===== config.mk =====
export PLATFORM = ihp-sg13g2
export DESIGN_NAME = lse_clut_arbiter
export DESIGN_NICKNAME = d
export VERILOG_FILES = /design/src/rtl/lse_clut_arbiter.sv
export SDC_FILE = /design/constraint.sdc
export NUM_CORES = 1
export LEC_CHECK = 0
export BUFFER_PORTS_ARGS = -buffer_cell sg13g2_buf_2
export CELL_PAD_IN_SITES_DETAIL_PLACEMENT = 2
export CELL_PAD_IN_SITES_GLOBAL_PLACEMENT = 2
export CORE_ASPECT_RATIO = 0.6
export CORE_MARGIN = 20
export CORE_UTILIZATION = 36
export CTS_BUF_LIST = sg13g2_buf_4
export DETAILED_ROUTE_END_ITERATION = 7
export HOLD_SLACK_MARGIN = 0.15
export PLACE_DENSITY_LB_ADDON = 0.1
export SLEW_MARGIN = 10
export SYNTH_ARGS = -nofsm -noshare
export SYNTH_HDL_FRONTEND = slang
export SYNTH_SLANG_ARGS = --single-unit

===== constraint.sdc =====
create_clock -name clk -period 1.8 [get_ports clk]
set_input_delay 0.09 -clock clk [delete_from_list [all_inputs] [get_ports clk]]
set_output_delay 0.09 -clock clk [all_outputs]
set_load 0.02 [all_outputs]

===== src/rtl/lse_clut_arbiter.sv =====
// Round-robin arbiter sharing one pipelined CLUT read port among NUM_REQ MAC units.
// Responses are routed back to their owners through an in-flight tag pipeline.
module lse_clut_arbiter #(
  parameter int NUM_REQ      = 4,
  parameter int IDX_W        = 4,
  parameter int DATA_W       = 10,
  parameter int CLUT_LATENCY = 2,
  parameter int ID_W         = $clog2(NUM_REQ)
) (
  input  logic                     clk,
  input  logic                     rst_n,
  input  logic                     enable,
  input  logic                     flush,
  input  logic [NUM_REQ-1:0]       req,
  input  logic [NUM_REQ*IDX_W-1:0] req_idx,
  output logic [NUM_REQ-1:0]       gnt,
  output logic                     clut_rd_en,
  output logic [IDX_W-1:0]         clut_addr,
  input  logic [DATA_W-1:0]        clut_rd_data,
  output logic [NUM_REQ-1:0]       rsp_valid,
  output logic [DATA_W-1:0]        rsp_data,
  output logic [ID_W-1:0]          rsp_id,
  output logic                     busy,
  output logic [31:0]              grant_count,
  output logic [31:0]              conflict_count
);

  logic [ID_W-1:0]  rr_ptr;
  logic [ID_W-1:0]  gnt_id;
  logic             accept;
  logic             multi_req;
  logic [ID_W-1:0]  issue_id;
  logic [CLUT_LATENCY-1:0] tag_v;
  logic [ID_W-1:0]  tag_id [CLUT_LATENCY];
  logic [IDX_W-1:0] idx_arr [NUM_REQ];

  genvar gi;
  generate
    for (gi = 0; gi < NUM_REQ; gi++) begin : g_idx
      assign idx_arr[gi] = req_idx[gi*IDX_W +: IDX_W];
    end
  endgenerate

  // Rotating priority search starting at rr_ptr; flush and reset suppress grants.
  always_comb begin : grant_search
    int  cand;
    logic found;
    cand   = 0;
    found  = 1'b0;
    gnt    = '0;
    gnt_id = '0;
    if (rst_n && enable && !flush) begin
      for (int i = 0; i < NUM_REQ; i++) begin
        cand = (int'(rr_ptr) + i) % NUM_REQ;
        if (!found && req[cand]) begin
          found     = 1'b1;
          gnt[cand] = 1'b1;
          gnt_id    = ID_W'(cand);
        end
      end
    end
  end

  assign accept    = |gnt;
  assign multi_req = (req & (req - 1'b1)) != '0;

  // The clut_rd_en/issue_id register is the first tag stage; tag_v tracks the CLUT latency,
  // and rsp_valid is the final stage, so busy stays high through the response cycle.
  assign busy     = clut_rd_en | (|tag_v) | (|rsp_valid);
  assign rsp_data = (|rsp_valid) ? clut_rd_data : '0;

  always_ff @(posedge clk or negedge rst_n) begin
    if (!rst_n) begin
      rr_ptr         <= '0;
      clut_rd_en     <= 1'b0;
      clut_addr      <= '0;
      issue_id       <= '0;
      tag_v          <= '0;
      for (int s = 0; s < CLUT_LATENCY; s++) tag_id[s] <= '0;
      rsp_valid      <= '0;
      rsp_id         <= '0;
      grant_count    <= '0;
      conflict_count <= '0;
    end else if (flush) begin
      // clut_addr deliberately holds; only the strobe is squashed.
      rr_ptr         <= '0;
      clut_rd_en     <= 1'b0;
      issue_id       <= '0;
      tag_v          <= '0;
      for (int s = 0; s < CLUT_LATENCY; s++) tag_id[s] <= '0;
      rsp_valid      <= '0;
      rsp_id         <= '0;
      grant_count    <= '0;
      conflict_count <= '0;
    end else begin
      clut_rd_en <= accept;
      if (accept) begin
        rr_ptr    <= (int'(gnt_id) == NUM_REQ - 1) ? '0 : gnt_id + 1'b1;
        clut_addr <= idx_arr[gnt_id];
        issue_id  <= gnt_id;
      end

      tag_v[0]  <= clut_rd_en;
      tag_id[0] <= issue_id;
      for (int s = 1; s < CLUT_LATENCY; s++) begin
        tag_v[s]  <= tag_v[s-1];
        tag_id[s] <= tag_id[s-1];
      end

      if (tag_v[CLUT_LATENCY-1]) begin
        rsp_valid <= {{(NUM_REQ-1){1'b0}}, 1'b1} << tag_id[CLUT_LATENCY-1];
        rsp_id    <= tag_id[CLUT_LATENCY-1];
      end else begin
        rsp_valid <= '0;
      end

      if (accept && grant_count != 32'hFFFF_FFFF)
        grant_count <= grant_count + 32'd1;
      if (enable && multi_req && conflict_count != 32'hFFFF_FFFF)
        conflict_count <= conflict_count + 32'd1;
    end
  end

endmodule


==> implementation parameters, run 1 <==
Parameter                              Value

STA
  Pin slew with the least headroom to its limit ... 390 ps
  Clock tree skew after final layout ... 9.03 ps
  Setup TNS after final layout ... 0 ps
  Endpoints failing hold ... 0
  Slew Viols, Final ... 0
  Final period util ... between 90% and 100%
  Number of setup violations in the final report ... 0
  Setup repair after global routing missed its margin ... no
  Max-slew headroom at the worst pin ... between 80% and 90%
  Final worst slack ... 104 ps
  Number of max-fanout violations in the final report ... 1
  Maximum clock frequency ... 0.590 GHz
  Fin crit period ... between 1500 and 2000 ps

Status
  Violations in the final reports ... fanout limit
  Run status ... finished with violations

Worst setup path
  Critical path capture point type ... flop
  Launching instance or port of the critical path ... conflict_count[2]
  Required time of the critical path ... around 2000 ps
  Worst Setup Start Kind ... flop
  Launching point of the worst reg2reg path ... conflict_count[2]
  Maximum net fanout on the critical path ... 7
  CP Class ... reg2reg
  Data arrival at the endpoint of the critical path ... 1870 ps

Clocking
  Clock-pin transition on the worst setup and hold timing paths ... 50 ps
  CTS Sinks ... 85
  Clock Latency Late Sink ... 300 ps
  TritonCTS clock tree ... done
  Maximum level of the CTS H-tree ... 4
  Maximum clock path buffer count ... 2
  Number of buffers inserted during clock tree synthesis ... 17
  Clk root buf ... buf_4

Placed design
  Detailed-placement wirelength estimate ... 16800 microns
  GPL Wtd Cong ... 0.562
  Post-placement setup slack ... approximately 130 ps
  IO buf count ... 123

Synth
  Total of flip-flops plus latches after synthesis ... 85
  Number of warnings printed during yosys synthesis ... 1
  Count of distinct cell types in the synthesized netlist ... 35
  Top cell type by total area after synthesis ... dfrbpq_1
  Mapped cell area ... 8320 sq um
  Portion of synthesized cell area occupied by the leading cell type ... 50.1%
  Primary flip-flop cell chosen by synthesis mapping ... dfrbpq_1
  Post-Syn Nets ... slightly above 500
  Ranking of synthesized cells by area ... dfrbpq_1 50%, nor2_1 5.9%, xor2_1 5.8%
  Sequential share of the synthesized area ... 50.1%
  Avg Synthesized Cell Area ... 17.2 sq um
  Cell count after synthesis ... 484

GRT
  Gr usage total ... roughly 7.6%
  Number of antenna violations at the first check in global routing ... 0
  Maximum number of pins on one net before global-route repair ... 17
  GRT overflow ... 0
  Wire length of the first global-routing pass ... 32400 microns
  Vias in the first global route ... between 4000 and 5000

Finish
  Filler Cells Inserted ... around 1500
  Area added between synthesis and finish ... 20.7%
  Reg area ... 4160 sq um
  Ratio of cells with drive above 1 in the final layout ... 22.9%
  Diodes inserted ... 0
  Net count of the finished layout ... 694
  Multi-input logic area ... 3750 sq um

Worst hold path
  Hold Path Origin ... req_idx[15]
  Path category of the worst min-delay check ... in2reg

Pwr
  Switching share of total power ... around 17%
  Clock share of power ... 22.9%
  Total design power ... roughly 3700 uW
  Pint ... 3050 uW
  Total leakage power ... 0.792 uW
  Portion of total power attributed to combinational logic ... 6.4%
  Power density cells ... approximately 370 nW/um^2
  Total net switching power ... between 600 and 700 uW
  Portion of total power attributed to sequential cells ... 70.7%
  Peak VDD IR ... 4.94 mV

Drt
  Iteration-0 DRC count of the detailed router ... 101
  Routed Antenna Nets ... 0
  Vias per cell ... 6.13
  Number of search-and-repair iterations in the first detailed-routing pass ... 4
  Number of vias in the routed layout ... 4099
  Total detailed-routing wirelength ... 21400 microns
  Mean routed wirelength per cell ... 32.1 microns
  Post-route DRC ... 0

Floorplanning
  Rows ... 30
  Taps Inserted ... 0
  Vertical die dimension ... 158 microns
  Area of the core ... 22200 sq um
  Die span in x ... 236 microns
  Initial core utilization ... between 30% and 40%
  Count of boundary I/O pins ... 124
  Die area ... approximately 37000 sq um

Run
  Number of maximum-capacitance constraint violations ... 0
[area by class of cell]
cell class / instances / share of cell area, %
repair buffers: 184 / 16.8
multi-input cells: 348 / 37.3
clock inverters: 11 / 0.597
inverters: 24 / 1.30
clock buffers: 17 / 2.46
flip-flops and latches: 85 / 41.5
[worst max-delay path: stages (launching register included)]
cell and delay [ps]:
dfrbpq_1 240, nand4_1 270, or4_1 320, nor3_2 220, buf_2 180, nand4_1 140, xor2_1 130, nor2_1 60
[cells in the mapped netlist (4+ instances only)]
| cell type | n |
|---|---|
| xor2_1 | 33 |
| nor4_1 | 9 |
| nand3_1 | 24 |
| xnor2_1 | 10 |
| nor2b_1 | 18 |
| nor3_1 | 16 |
| a21oi_1 | 14 |
| dfrbpq_1 | 85 |
| o21ai_1 | 10 |
| nor4_2 | 4 |
| mux2_1 | 16 |
| nand4_1 | 28 |
| nand3b_1 | 9 |
| and3_1 | 8 |
| nor2_1 | 68 |
| inv_1 | 24 |
| buf_1 | 13 |
| or2_1 | 4 |
| and2_1 | 12 |
| buf_2 | 9 |
| mux4_1 | 4 |
| and4_1 | 8 |
| nand2_1 | 35 |
[power groups by stage]
stage / sequential (uW) / clock, uW / combinational [uW]
after floorplan: 2650 / 0 / 96.4
after global placement: 2640 / 0 / 213
after detailed placement: 2640 / 0 / 220
after CTS: 2600 / 875 / 239
after global routing: 2600 / 941 / 258
final: 2600 / 842 / 236
[worst paths after layout]
check,end,slack [ps],cells after the start
worst max-delay path,conflict_count[24],100,7
worst min-delay path,clut_addr[3],170,3
worst max register to register,conflict_count[24],100,7
worst min register to register,tag_id[1],270,1
max in group asynchronous,conflict_count[14],770,5
min in group asynchronous,grant_count[13],190,2
[cell usage in the layout, fill, tap and decap left out, types with 16 or more instances in the layout]
cell type	count
nor3_1	16
nand2_1	34
dfrbpq_1	85
nand3_1	24
nor2_1	68
buf_4	17
mux2_1	16
nor2b_1	18
xor2_1	33
inv_1	35
buf_1	46
nand4_1	28
buf_2	124
[registers in the layout, indices dropped and copies added (netlist names)]
| signal | count |
|---|---|
| clut_addr | 4 |
| tag_v | 2 |
| tag_id | 4 |
| rsp_valid | 4 |
| rr_ptr | 2 |
| grant_count | 32 |
| issue_id | 2 |
| clut_rd_en | 1 |
| rsp_id | 2 |
| conflict_count | 32 |
[logic make-up after synthesis]
group / count (synthesis) / synth area share [%]
and+or+nand+nor: 256 / 28.8
DFF: 85 / 50.1
buffers and inverters: 51 / 4.89
xor gates and xnor gates: 43 / 7.51
AOI/OAI and AO/OA: 29 / 3.40
muxes: 20 / 5.32
[routing by layer]
layer   global-route usage (%)  wire (microns)  vias up  part of all wire (%)
Metal5                       0               0        -                     0
Metal3                    13.9           10900       48                    51
Metal1                       -               -     2092                     -
Metal4                       0             176        0                  0.82
Metal2                    17.0           10400     1959                    48
[through the flow]
stage	hold WS, ps	util [%]	cell area, sq um	cells
CTS	155	45.1	10000	666
global placement	253	42.7	9480	624
finish	171	45.2	10000	669
detailed placement	254	42.7	9480	624
floorplan	187	-	8320	484
global route	153	45.2	10000	669
[repair_timing]
action	CTS	global route
hold endpoints to repair	12	0
gates resized for setup	0	1
setup endpoints to repair	0	4
hold buffers	14	0
setup buffers	0	3
Note: power is estimated with default switching activity, not from simulation.
==> run 2, diff against run 1 <==
--- a/config.mk
+++ b/config.mk
@@ -14,4 +14,5 @@
 export CTS_BUF_LIST = sg13g2_buf_4
 export DETAILED_ROUTE_END_ITERATION = 7
+export GPL_ROUTABILITY_DRIVEN = 0
 export HOLD_SLACK_MARGIN = 0.15
 export PLACE_DENSITY_LB_ADDON = 0.1
==> constraint.sdc (replaced) <==
create_clock -name clk -period 1.8 [get_ports clk]
set_input_delay 0.36 -clock clk [delete_from_list [all_inputs] [get_ports clk]]
set_output_delay 0.36 -clock clk [all_outputs]
set_load 0.02 [all_outputs]
==> implementation parameters, run 2 (same netlist as run 1, synthesis figures left out) <==
Parameter                              Value

STA
  Setup repair after global routing missed its margin ... no
  Maximum clock frequency ... 0.599 GHz (+1.6%)
  Fin crit period ... 1670 ps (-26.6 ps)
  Max-slew headroom at the worst pin ... 82.8% (-1.6 points)
  Endpoints failing hold ... 0 (unchanged)
  Number of setup violations in the final report ... 0 (unchanged)
  Final period util ... 92.8% (-1.5 points)
  Clock tree skew after final layout ... 6.29 ps (-2.74 ps)
  Setup TNS after final layout ... 0 ps (unchanged)
  Slew Viols, Final ... 0 (unchanged)
  Number of max-fanout violations in the final report ... 1 (unchanged)
  Pin slew with the least headroom to its limit ... 432 ps (+41.3 ps)

Clocking
  Post-CTS Repair Setup Buffers ... 0 (unchanged)
  Maximum level of the CTS H-tree ... 4 (unchanged)
  Clock-pin transition on the worst setup and hold timing paths ... 50 ps (about the same)
  Clock Latency Late Sink ... 300 ps (about the same)
  Post-CTS Hold Fix Bufs ... 0 (-14)
  Number of buffers inserted during clock tree synthesis ... 17 (unchanged)
  CTS Sinks ... 85 (unchanged)
  Clk root buf ... buf_4
  Post-CTS Resized ... 0 (unchanged)
  TritonCTS clock tree ... done
  Maximum clock path buffer count ... 2 (unchanged)

Worst setup path
  Maximum net fanout on the critical path ... 6 (-1)
  Data arrival at the endpoint of the critical path ... 1310 ps (-560 ps)
  Worst Setup Start Kind ... input port
  Count of cells along the worst register-to-register path ... 8 (+1)
  CP Class ... in2out
  Required time of the critical path ... 1440 ps (-530 ps)
  Critical path capture point type ... primary output

Pwr
  Switching share of total power ... 16.5% (-0.49 points)
  Portion of total power attributed to sequential cells ... 71.6% (+0.9 points)
  Peak VDD IR ... 6.03 mV (+22%)
  Power density cells ... 371 nW/um^2 (+1.1%)
  Clock share of power ... 22.5% (-0.4 points)
  Total leakage power ... 0.802 uW (+1.2%)
  Total design power ... 3640 uW (-1.1%)
  Portion of total power attributed to combinational logic ... 5.9% (-0.5 points)
  Total net switching power ... 602 uW (-3.9%)
  Pint ... 3040 uW (-0.47%)

Floorplanning
  Die span in x ... 236 microns (unchanged)
  Die area ... 37300 sq um (unchanged)
  Count of boundary I/O pins ... 124 (unchanged)
  Area of the core ... 22200 sq um (unchanged)
  Rows ... 30 (unchanged)
  Taps Inserted ... 0 (unchanged)
  Initial core utilization ... 37.4% (unchanged)
  Vertical die dimension ... 158 microns (unchanged)

GRT
  Maximum number of pins on one net before global-route repair ... 17 (unchanged)
  Number of antenna violations at the first check in global routing ... 0 (unchanged)
  Gr usage total ... 7.57% (-0.058 points)
  Wire length of the first global-routing pass ... 32100 microns (-1.0%)
  Vias in the first global route ... 4527 (-1.0%)
  GRT overflow ... 0 (unchanged)

Drt
  Total detailed-routing wirelength ... 20800 microns (-2.9%)
  Post-route DRC ... 0 (unchanged)
  Vias per cell ... 6.11 (-0.21%)
  Metal4 wire len ... 145 microns (-18%)
  Routed Antenna Nets ... 0 (unchanged)
  Iteration-0 DRC count of the detailed router ... 109 (+7.9%)
  Metal3 WL ... 10800 microns (-0.59%)
  Metal2 WL ... 9840 microns (-5.0%)
  Mean routed wirelength per cell ... 31.7 microns (-1.1%)
  Number of vias in the routed layout ... 4017 (-2.0%)
  Number of search-and-repair iterations in the first detailed-routing pass ... 4 (unchanged)

Placed design
  Detailed-placement wirelength estimate ... 16800 microns (+0.28%)
  IO buf count ... 123 (unchanged)

Finish
  Reg area ... 4160 sq um (unchanged)
  Ratio of cells with drive above 1 in the final layout ... 23.4% (+0.57 points)
  Commonest non-fill, non-tap cell in the layout ... buf_2
  Net count of the finished layout ... 682 (-1.7%)
  Area added between synthesis and finish ... 18.1%
  Multi-input logic area ... 3740 sq um (about the same)
  Largest registers ... conflict_count (32), grant_count (32)
  Diodes inserted ... 0 (unchanged)
  Highest-count cells in the layout ignoring fill and taps ... 126 x buf_2, 85 x dfrbpq_1, 68 x nor2_1
  Filler Cells Inserted ... 1463 (+0.48%)

Worst hold path
  WHS Path Cells ... 1 (-2)
  Path category of the worst min-delay check ... reg2reg

Status
  Violations in the final reports ... fanout limit
  Run status ... finished with violations

Run
  Number of maximum-capacitance constraint violations ... 0 (unchanged)
-- run 2: cell count changes in the layout (fill, tap and decap cells not counted) --
| cell | before | now |
|---|---|---|
| dlygate4sd3_1 | 14 | 0 |
| buf_2 | 124 | 126 |
| nand2_1 | 34 | 35 |
| nand2_2 | 3 | 2 |
-- run 2: final cells by class --
cell class,count,area share (%)
Inverter,24,1.33
Clock buffer,17,2.51
Multi-Input combinational cell,348,38.1
Timing Repair Buffer,172,15.0
Sequential cell,85,42.4
Clock inverter,11,0.610
-- run 2: stage by stage --
stage / instance area, sq um / utilization [%] / std cells / worst slack [ps] / hold WS [ps]
6_report: 9820 / 44.2 / 657 / 130 / 265
5_1_grt: 9820 / 44.2 / 657 / 16.0 / 273
4_1_cts: 9820 / 44.2 / 657 / 115 / 264
3_5_place_dp: 9520 / 42.9 / 629 / 21.5 / 250
3_3_place_gp: 9520 / 42.9 / 629 / 20.3 / 251
2_1_floorplan: 8320 / - / 484 / 231 / 246
-- run 2: worst max-delay path: stages --
cell	delay (ps)
buf_2	70
buf_1	130
nor2b_1	170
a21oi_1	70
o21ai_1	140
nand2_1	110
nor3_1	120
buf_2	130
-- run 2: layer usage --
metal,GRT usage (%),share of wire (%),vias to the layer above
Metal2,16.8,47,1910
Metal4,0,0.70,0
Metal5,0,0,-
Metal3,13.8,52,35
Metal1,-,-,2072
-- run 2: worst paths after layout --
path                                 from                  to  slack, ps
setup reg to reg           grant_count[0]     grant_count[18]        160
hold reg to reg                 tag_id[3]           tag_id[1]        260
setup / recovery                   req[1]              gnt[3]        130
min in group asynchronous           rst_n   conflict_count[9]        520
hold / removal                  tag_id[3]           tag_id[1]        260
max in group asynchronous           rst_n  conflict_count[11]        590
-- run 2: power groups by stage --
stage	registers (uW)	logic, uW	clock network (uW)
floorplan	2650	96.4	0
global placement	2640	214	0
finish	2610	216	820
CTS	2600	221	850
detailed placement	2640	220	0
global route	2600	238	924
==> run 3, diff against run 2 <==
- CELL_PAD_IN_SITES_DETAIL_PLACEMENT: 2 -> unset
- CELL_PAD_IN_SITES_GLOBAL_PLACEMENT: 2 -> unset
- CORE_UTILIZATION: 36 -> 55
- PLACE_DENSITY: unset -> 0.83
- PLACE_DENSITY_LB_ADDON: 0.1 -> unset
==> implementation parameters, run 3 (same netlist as run 1, synthesis figures left out) <==
Parameter                              Value

Pwr
  Switching share of total power ... 16.0% (-0.57 points)
  Total design power ... 3620 uW (-0.65%)
  Total leakage power ... 0.329 uW (-59%)
  Power density cells ... 369 nW/um^2 (-0.35%)
  Peak VDD IR ... 9.69 mV (+61%)
  Total net switching power ... 578 uW (-4.0%)
  Clock share of power ... 22.0% (-0.5 points)
  Portion of total power attributed to combinational logic ... 5.9% (about the same)
  Pint ... 3040 uW (about the same)
  Portion of total power attributed to sequential cells ... 72.1% (+0.5 points)

STA
  Setup TNS after final layout ... 0 ps (unchanged)
  Number of setup violations in the final report ... 0 (unchanged)
  Pin slew with the least headroom to its limit ... 361 ps (-71.0 ps)
  Max-slew headroom at the worst pin ... 85.6% (+2.8 points)
  Slew Viols, Final ... 0 (unchanged)
  Final period util ... 94.2% (+1.4 points)
  Maximum clock frequency ... 0.590 GHz (-1.5%)
  Number of max-fanout violations in the final report ... 1 (unchanged)
  Setup repair after global routing missed its margin ... no
  Worst hold slack ... 264 ps (-0.153 ps)
  Clock tree skew after final layout ... 11.2 ps (+4.93 ps)
  Endpoints failing hold ... 0 (unchanged)
  Fin crit period ... 1690 ps (+25.4 ps)

Drt
  Iteration-0 DRC count of the detailed router ... 324 (+200%)
  Vias per cell ... 6.17 (+0.99%)
  Total detailed-routing wirelength ... 18400 microns (-12%)
  Mean routed wirelength per cell ... 28.2 microns (-11%)
  Number of vias in the routed layout ... 4026 (+0.22%)
  Number of search-and-repair iterations in the first detailed-routing pass ... 4 (unchanged)
  Post-route DRC ... 0 (unchanged)
  Routed Antenna Nets ... 0 (unchanged)

Finish
  Highest-count cells in the layout ignoring fill and taps ... 126 x buf_2, 85 x dfrbpq_1, 68 x nor2_1
  Ratio of cells with drive above 1 in the final layout ... 23.8% (+0.33 points)
  Final design utilization ... 68.2% (+24 points)
  Net count of the finished layout ... 677 (-0.73%)
  Filler Cells Inserted ... 726 (-50%)
  Commonest non-fill, non-tap cell in the layout ... buf_2
  Largest registers ... conflict_count (32), grant_count (32)
  Reg area ... 4160 sq um (unchanged)
  Multi-input logic area ... 3740 sq um (unchanged)
  Area added between synthesis and finish ... 17.8%
  Diodes inserted ... 0 (unchanged)

Worst setup path
  Data arrival at the endpoint of the critical path ... 1330 ps (+20 ps)
  Required time of the critical path ... 1440 ps (about the same)
  CP Class ... reg2out
  Maximum net fanout on the critical path ... 6 (unchanged)
  Worst Setup Start Kind ... flop
  Cell type of the slowest stage on the worst timing path ... dfrbpq_1
  Largest incremental delay on the critical path ... 240 ps (+70 ps)
  Critical-path cell list ... inv_1 -> nor2_1 -> a221oi_1 -> nand2_1 -> nor3_1 -> buf_2
  Slack of the worst reg-to-reg path ... 150 ps (about the same)
  Dominant delay contributor by cell family on the critical path ... simple AND/OR/NAND/NOR gates
  WP buf/inv ... 2 (-1)
  Critical path capture point type ... primary output

Clocking
  Clock-pin transition on the worst setup and hold timing paths ... 50 ps (about the same)
  Clk root buf ... buf_4
  Clock Latency Late Sink ... 300 ps (about the same)
  TritonCTS clock tree ... done
  Number of buffers inserted during clock tree synthesis ... 17 (unchanged)
  Maximum clock path buffer count ... 2 (unchanged)
  Maximum level of the CTS H-tree ... 4 (unchanged)
  CTS Sinks ... 85 (unchanged)

GRT
  Gr usage total ... 9.21% (+1.6 points)
  Maximum number of pins on one net before global-route repair ... 17 (unchanged)
  Number of antenna violations at the first check in global routing ... 0 (unchanged)
  GRT overflow ... 0 (unchanged)
  Wire length of the first global-routing pass ... 28300 microns (-12%)
  Vias in the first global route ... 4160 (-8.1%)

Floorplanning
  Vertical die dimension ... 135 microns (-14%)
  Taps Inserted ... 0 (unchanged)
  Area of the core ... 14400 sq um (-35%)
  Count of boundary I/O pins ... 124 (unchanged)
  Die span in x ... 199 microns (-16%)
  Die area ... 26900 sq um (-28%)
  Rows ... 24 (-20%)
  Initial core utilization ... 57.9% (+20 points)

Status
  Run status ... finished with violations
  Violations in the final reports ... fanout limit

Run
  Number of maximum-capacitance constraint violations ... 0 (unchanged)

Placed design
  IO buf count ... 123 (unchanged)
  Detailed-placement wirelength estimate ... 14700 microns (-13%)

Worst hold path
  Path category of the worst min-delay check ... reg2reg
run 3: area by class of cell:
cell class	count	area share, %
sequential	85	42.5
multi-input combinational	348	38.2
clock inverter	11	0.611
clock buffer	17	2.52
inverter	24	1.33
timing repair buffer	167	14.8
run 3: power groups by stage:
stage / registers (uW) / clock network (uW) / logic (uW)
3_5_place_dp: 2640 / 0 / 212
3_3_place_gp: 2640 / 0 / 203
4_1_cts: 2610 / 819 / 212
6_report: 2610 / 797 / 213
2_1_floorplan: 2650 / 0 / 96.4
5_1_grt: 2610 / 880 / 230
run 3: worst paths after layout:
path / start / to / cells after the start
min in group asynchronous: rst_n / grant_count[25] / 2
setup reg to reg: grant_count[0] / grant_count[18] / 7
setup / recovery: rr_ptr[0] / gnt[3] / 6
max in group asynchronous: rst_n / grant_count[5] / 5
hold / removal: tag_id[2] / tag_id[0] / 1
hold reg to reg: tag_id[2] / tag_id[0] / 1
run 3: stage by stage:
stage | cells | setup slack (ps) | area, sq um
CTS | 649 | 89.4 | 9770
global route | 652 | 1.63 | 9790
global placement | 621 | 180 | 9460
detailed placement | 621 | 73.8 | 9460
finish | 652 | 105 | 9790
floorplan | 484 | 231 | 8320
run 3: metal layers:
| layer | global-route usage (%) | vias up | routed length [microns] |
|---|---|---|---|
| Metal1 | - | 2052 | - |
| Metal2 | 22.3 | 1842 | 8880 |
| Metal3 | 15.4 | 129 | 8850 |
| Metal4 | 0 | 3 | 623 |
| Metal5 | 0 | - | 17 |
run 3: timing repair:
action | 4_1_cts | 5_1_grt
gates resized for setup | 0 | 1
hold buffers | 0 | 0
setup endpoints to repair | 0 | 2
setup buffers | 0 | 3
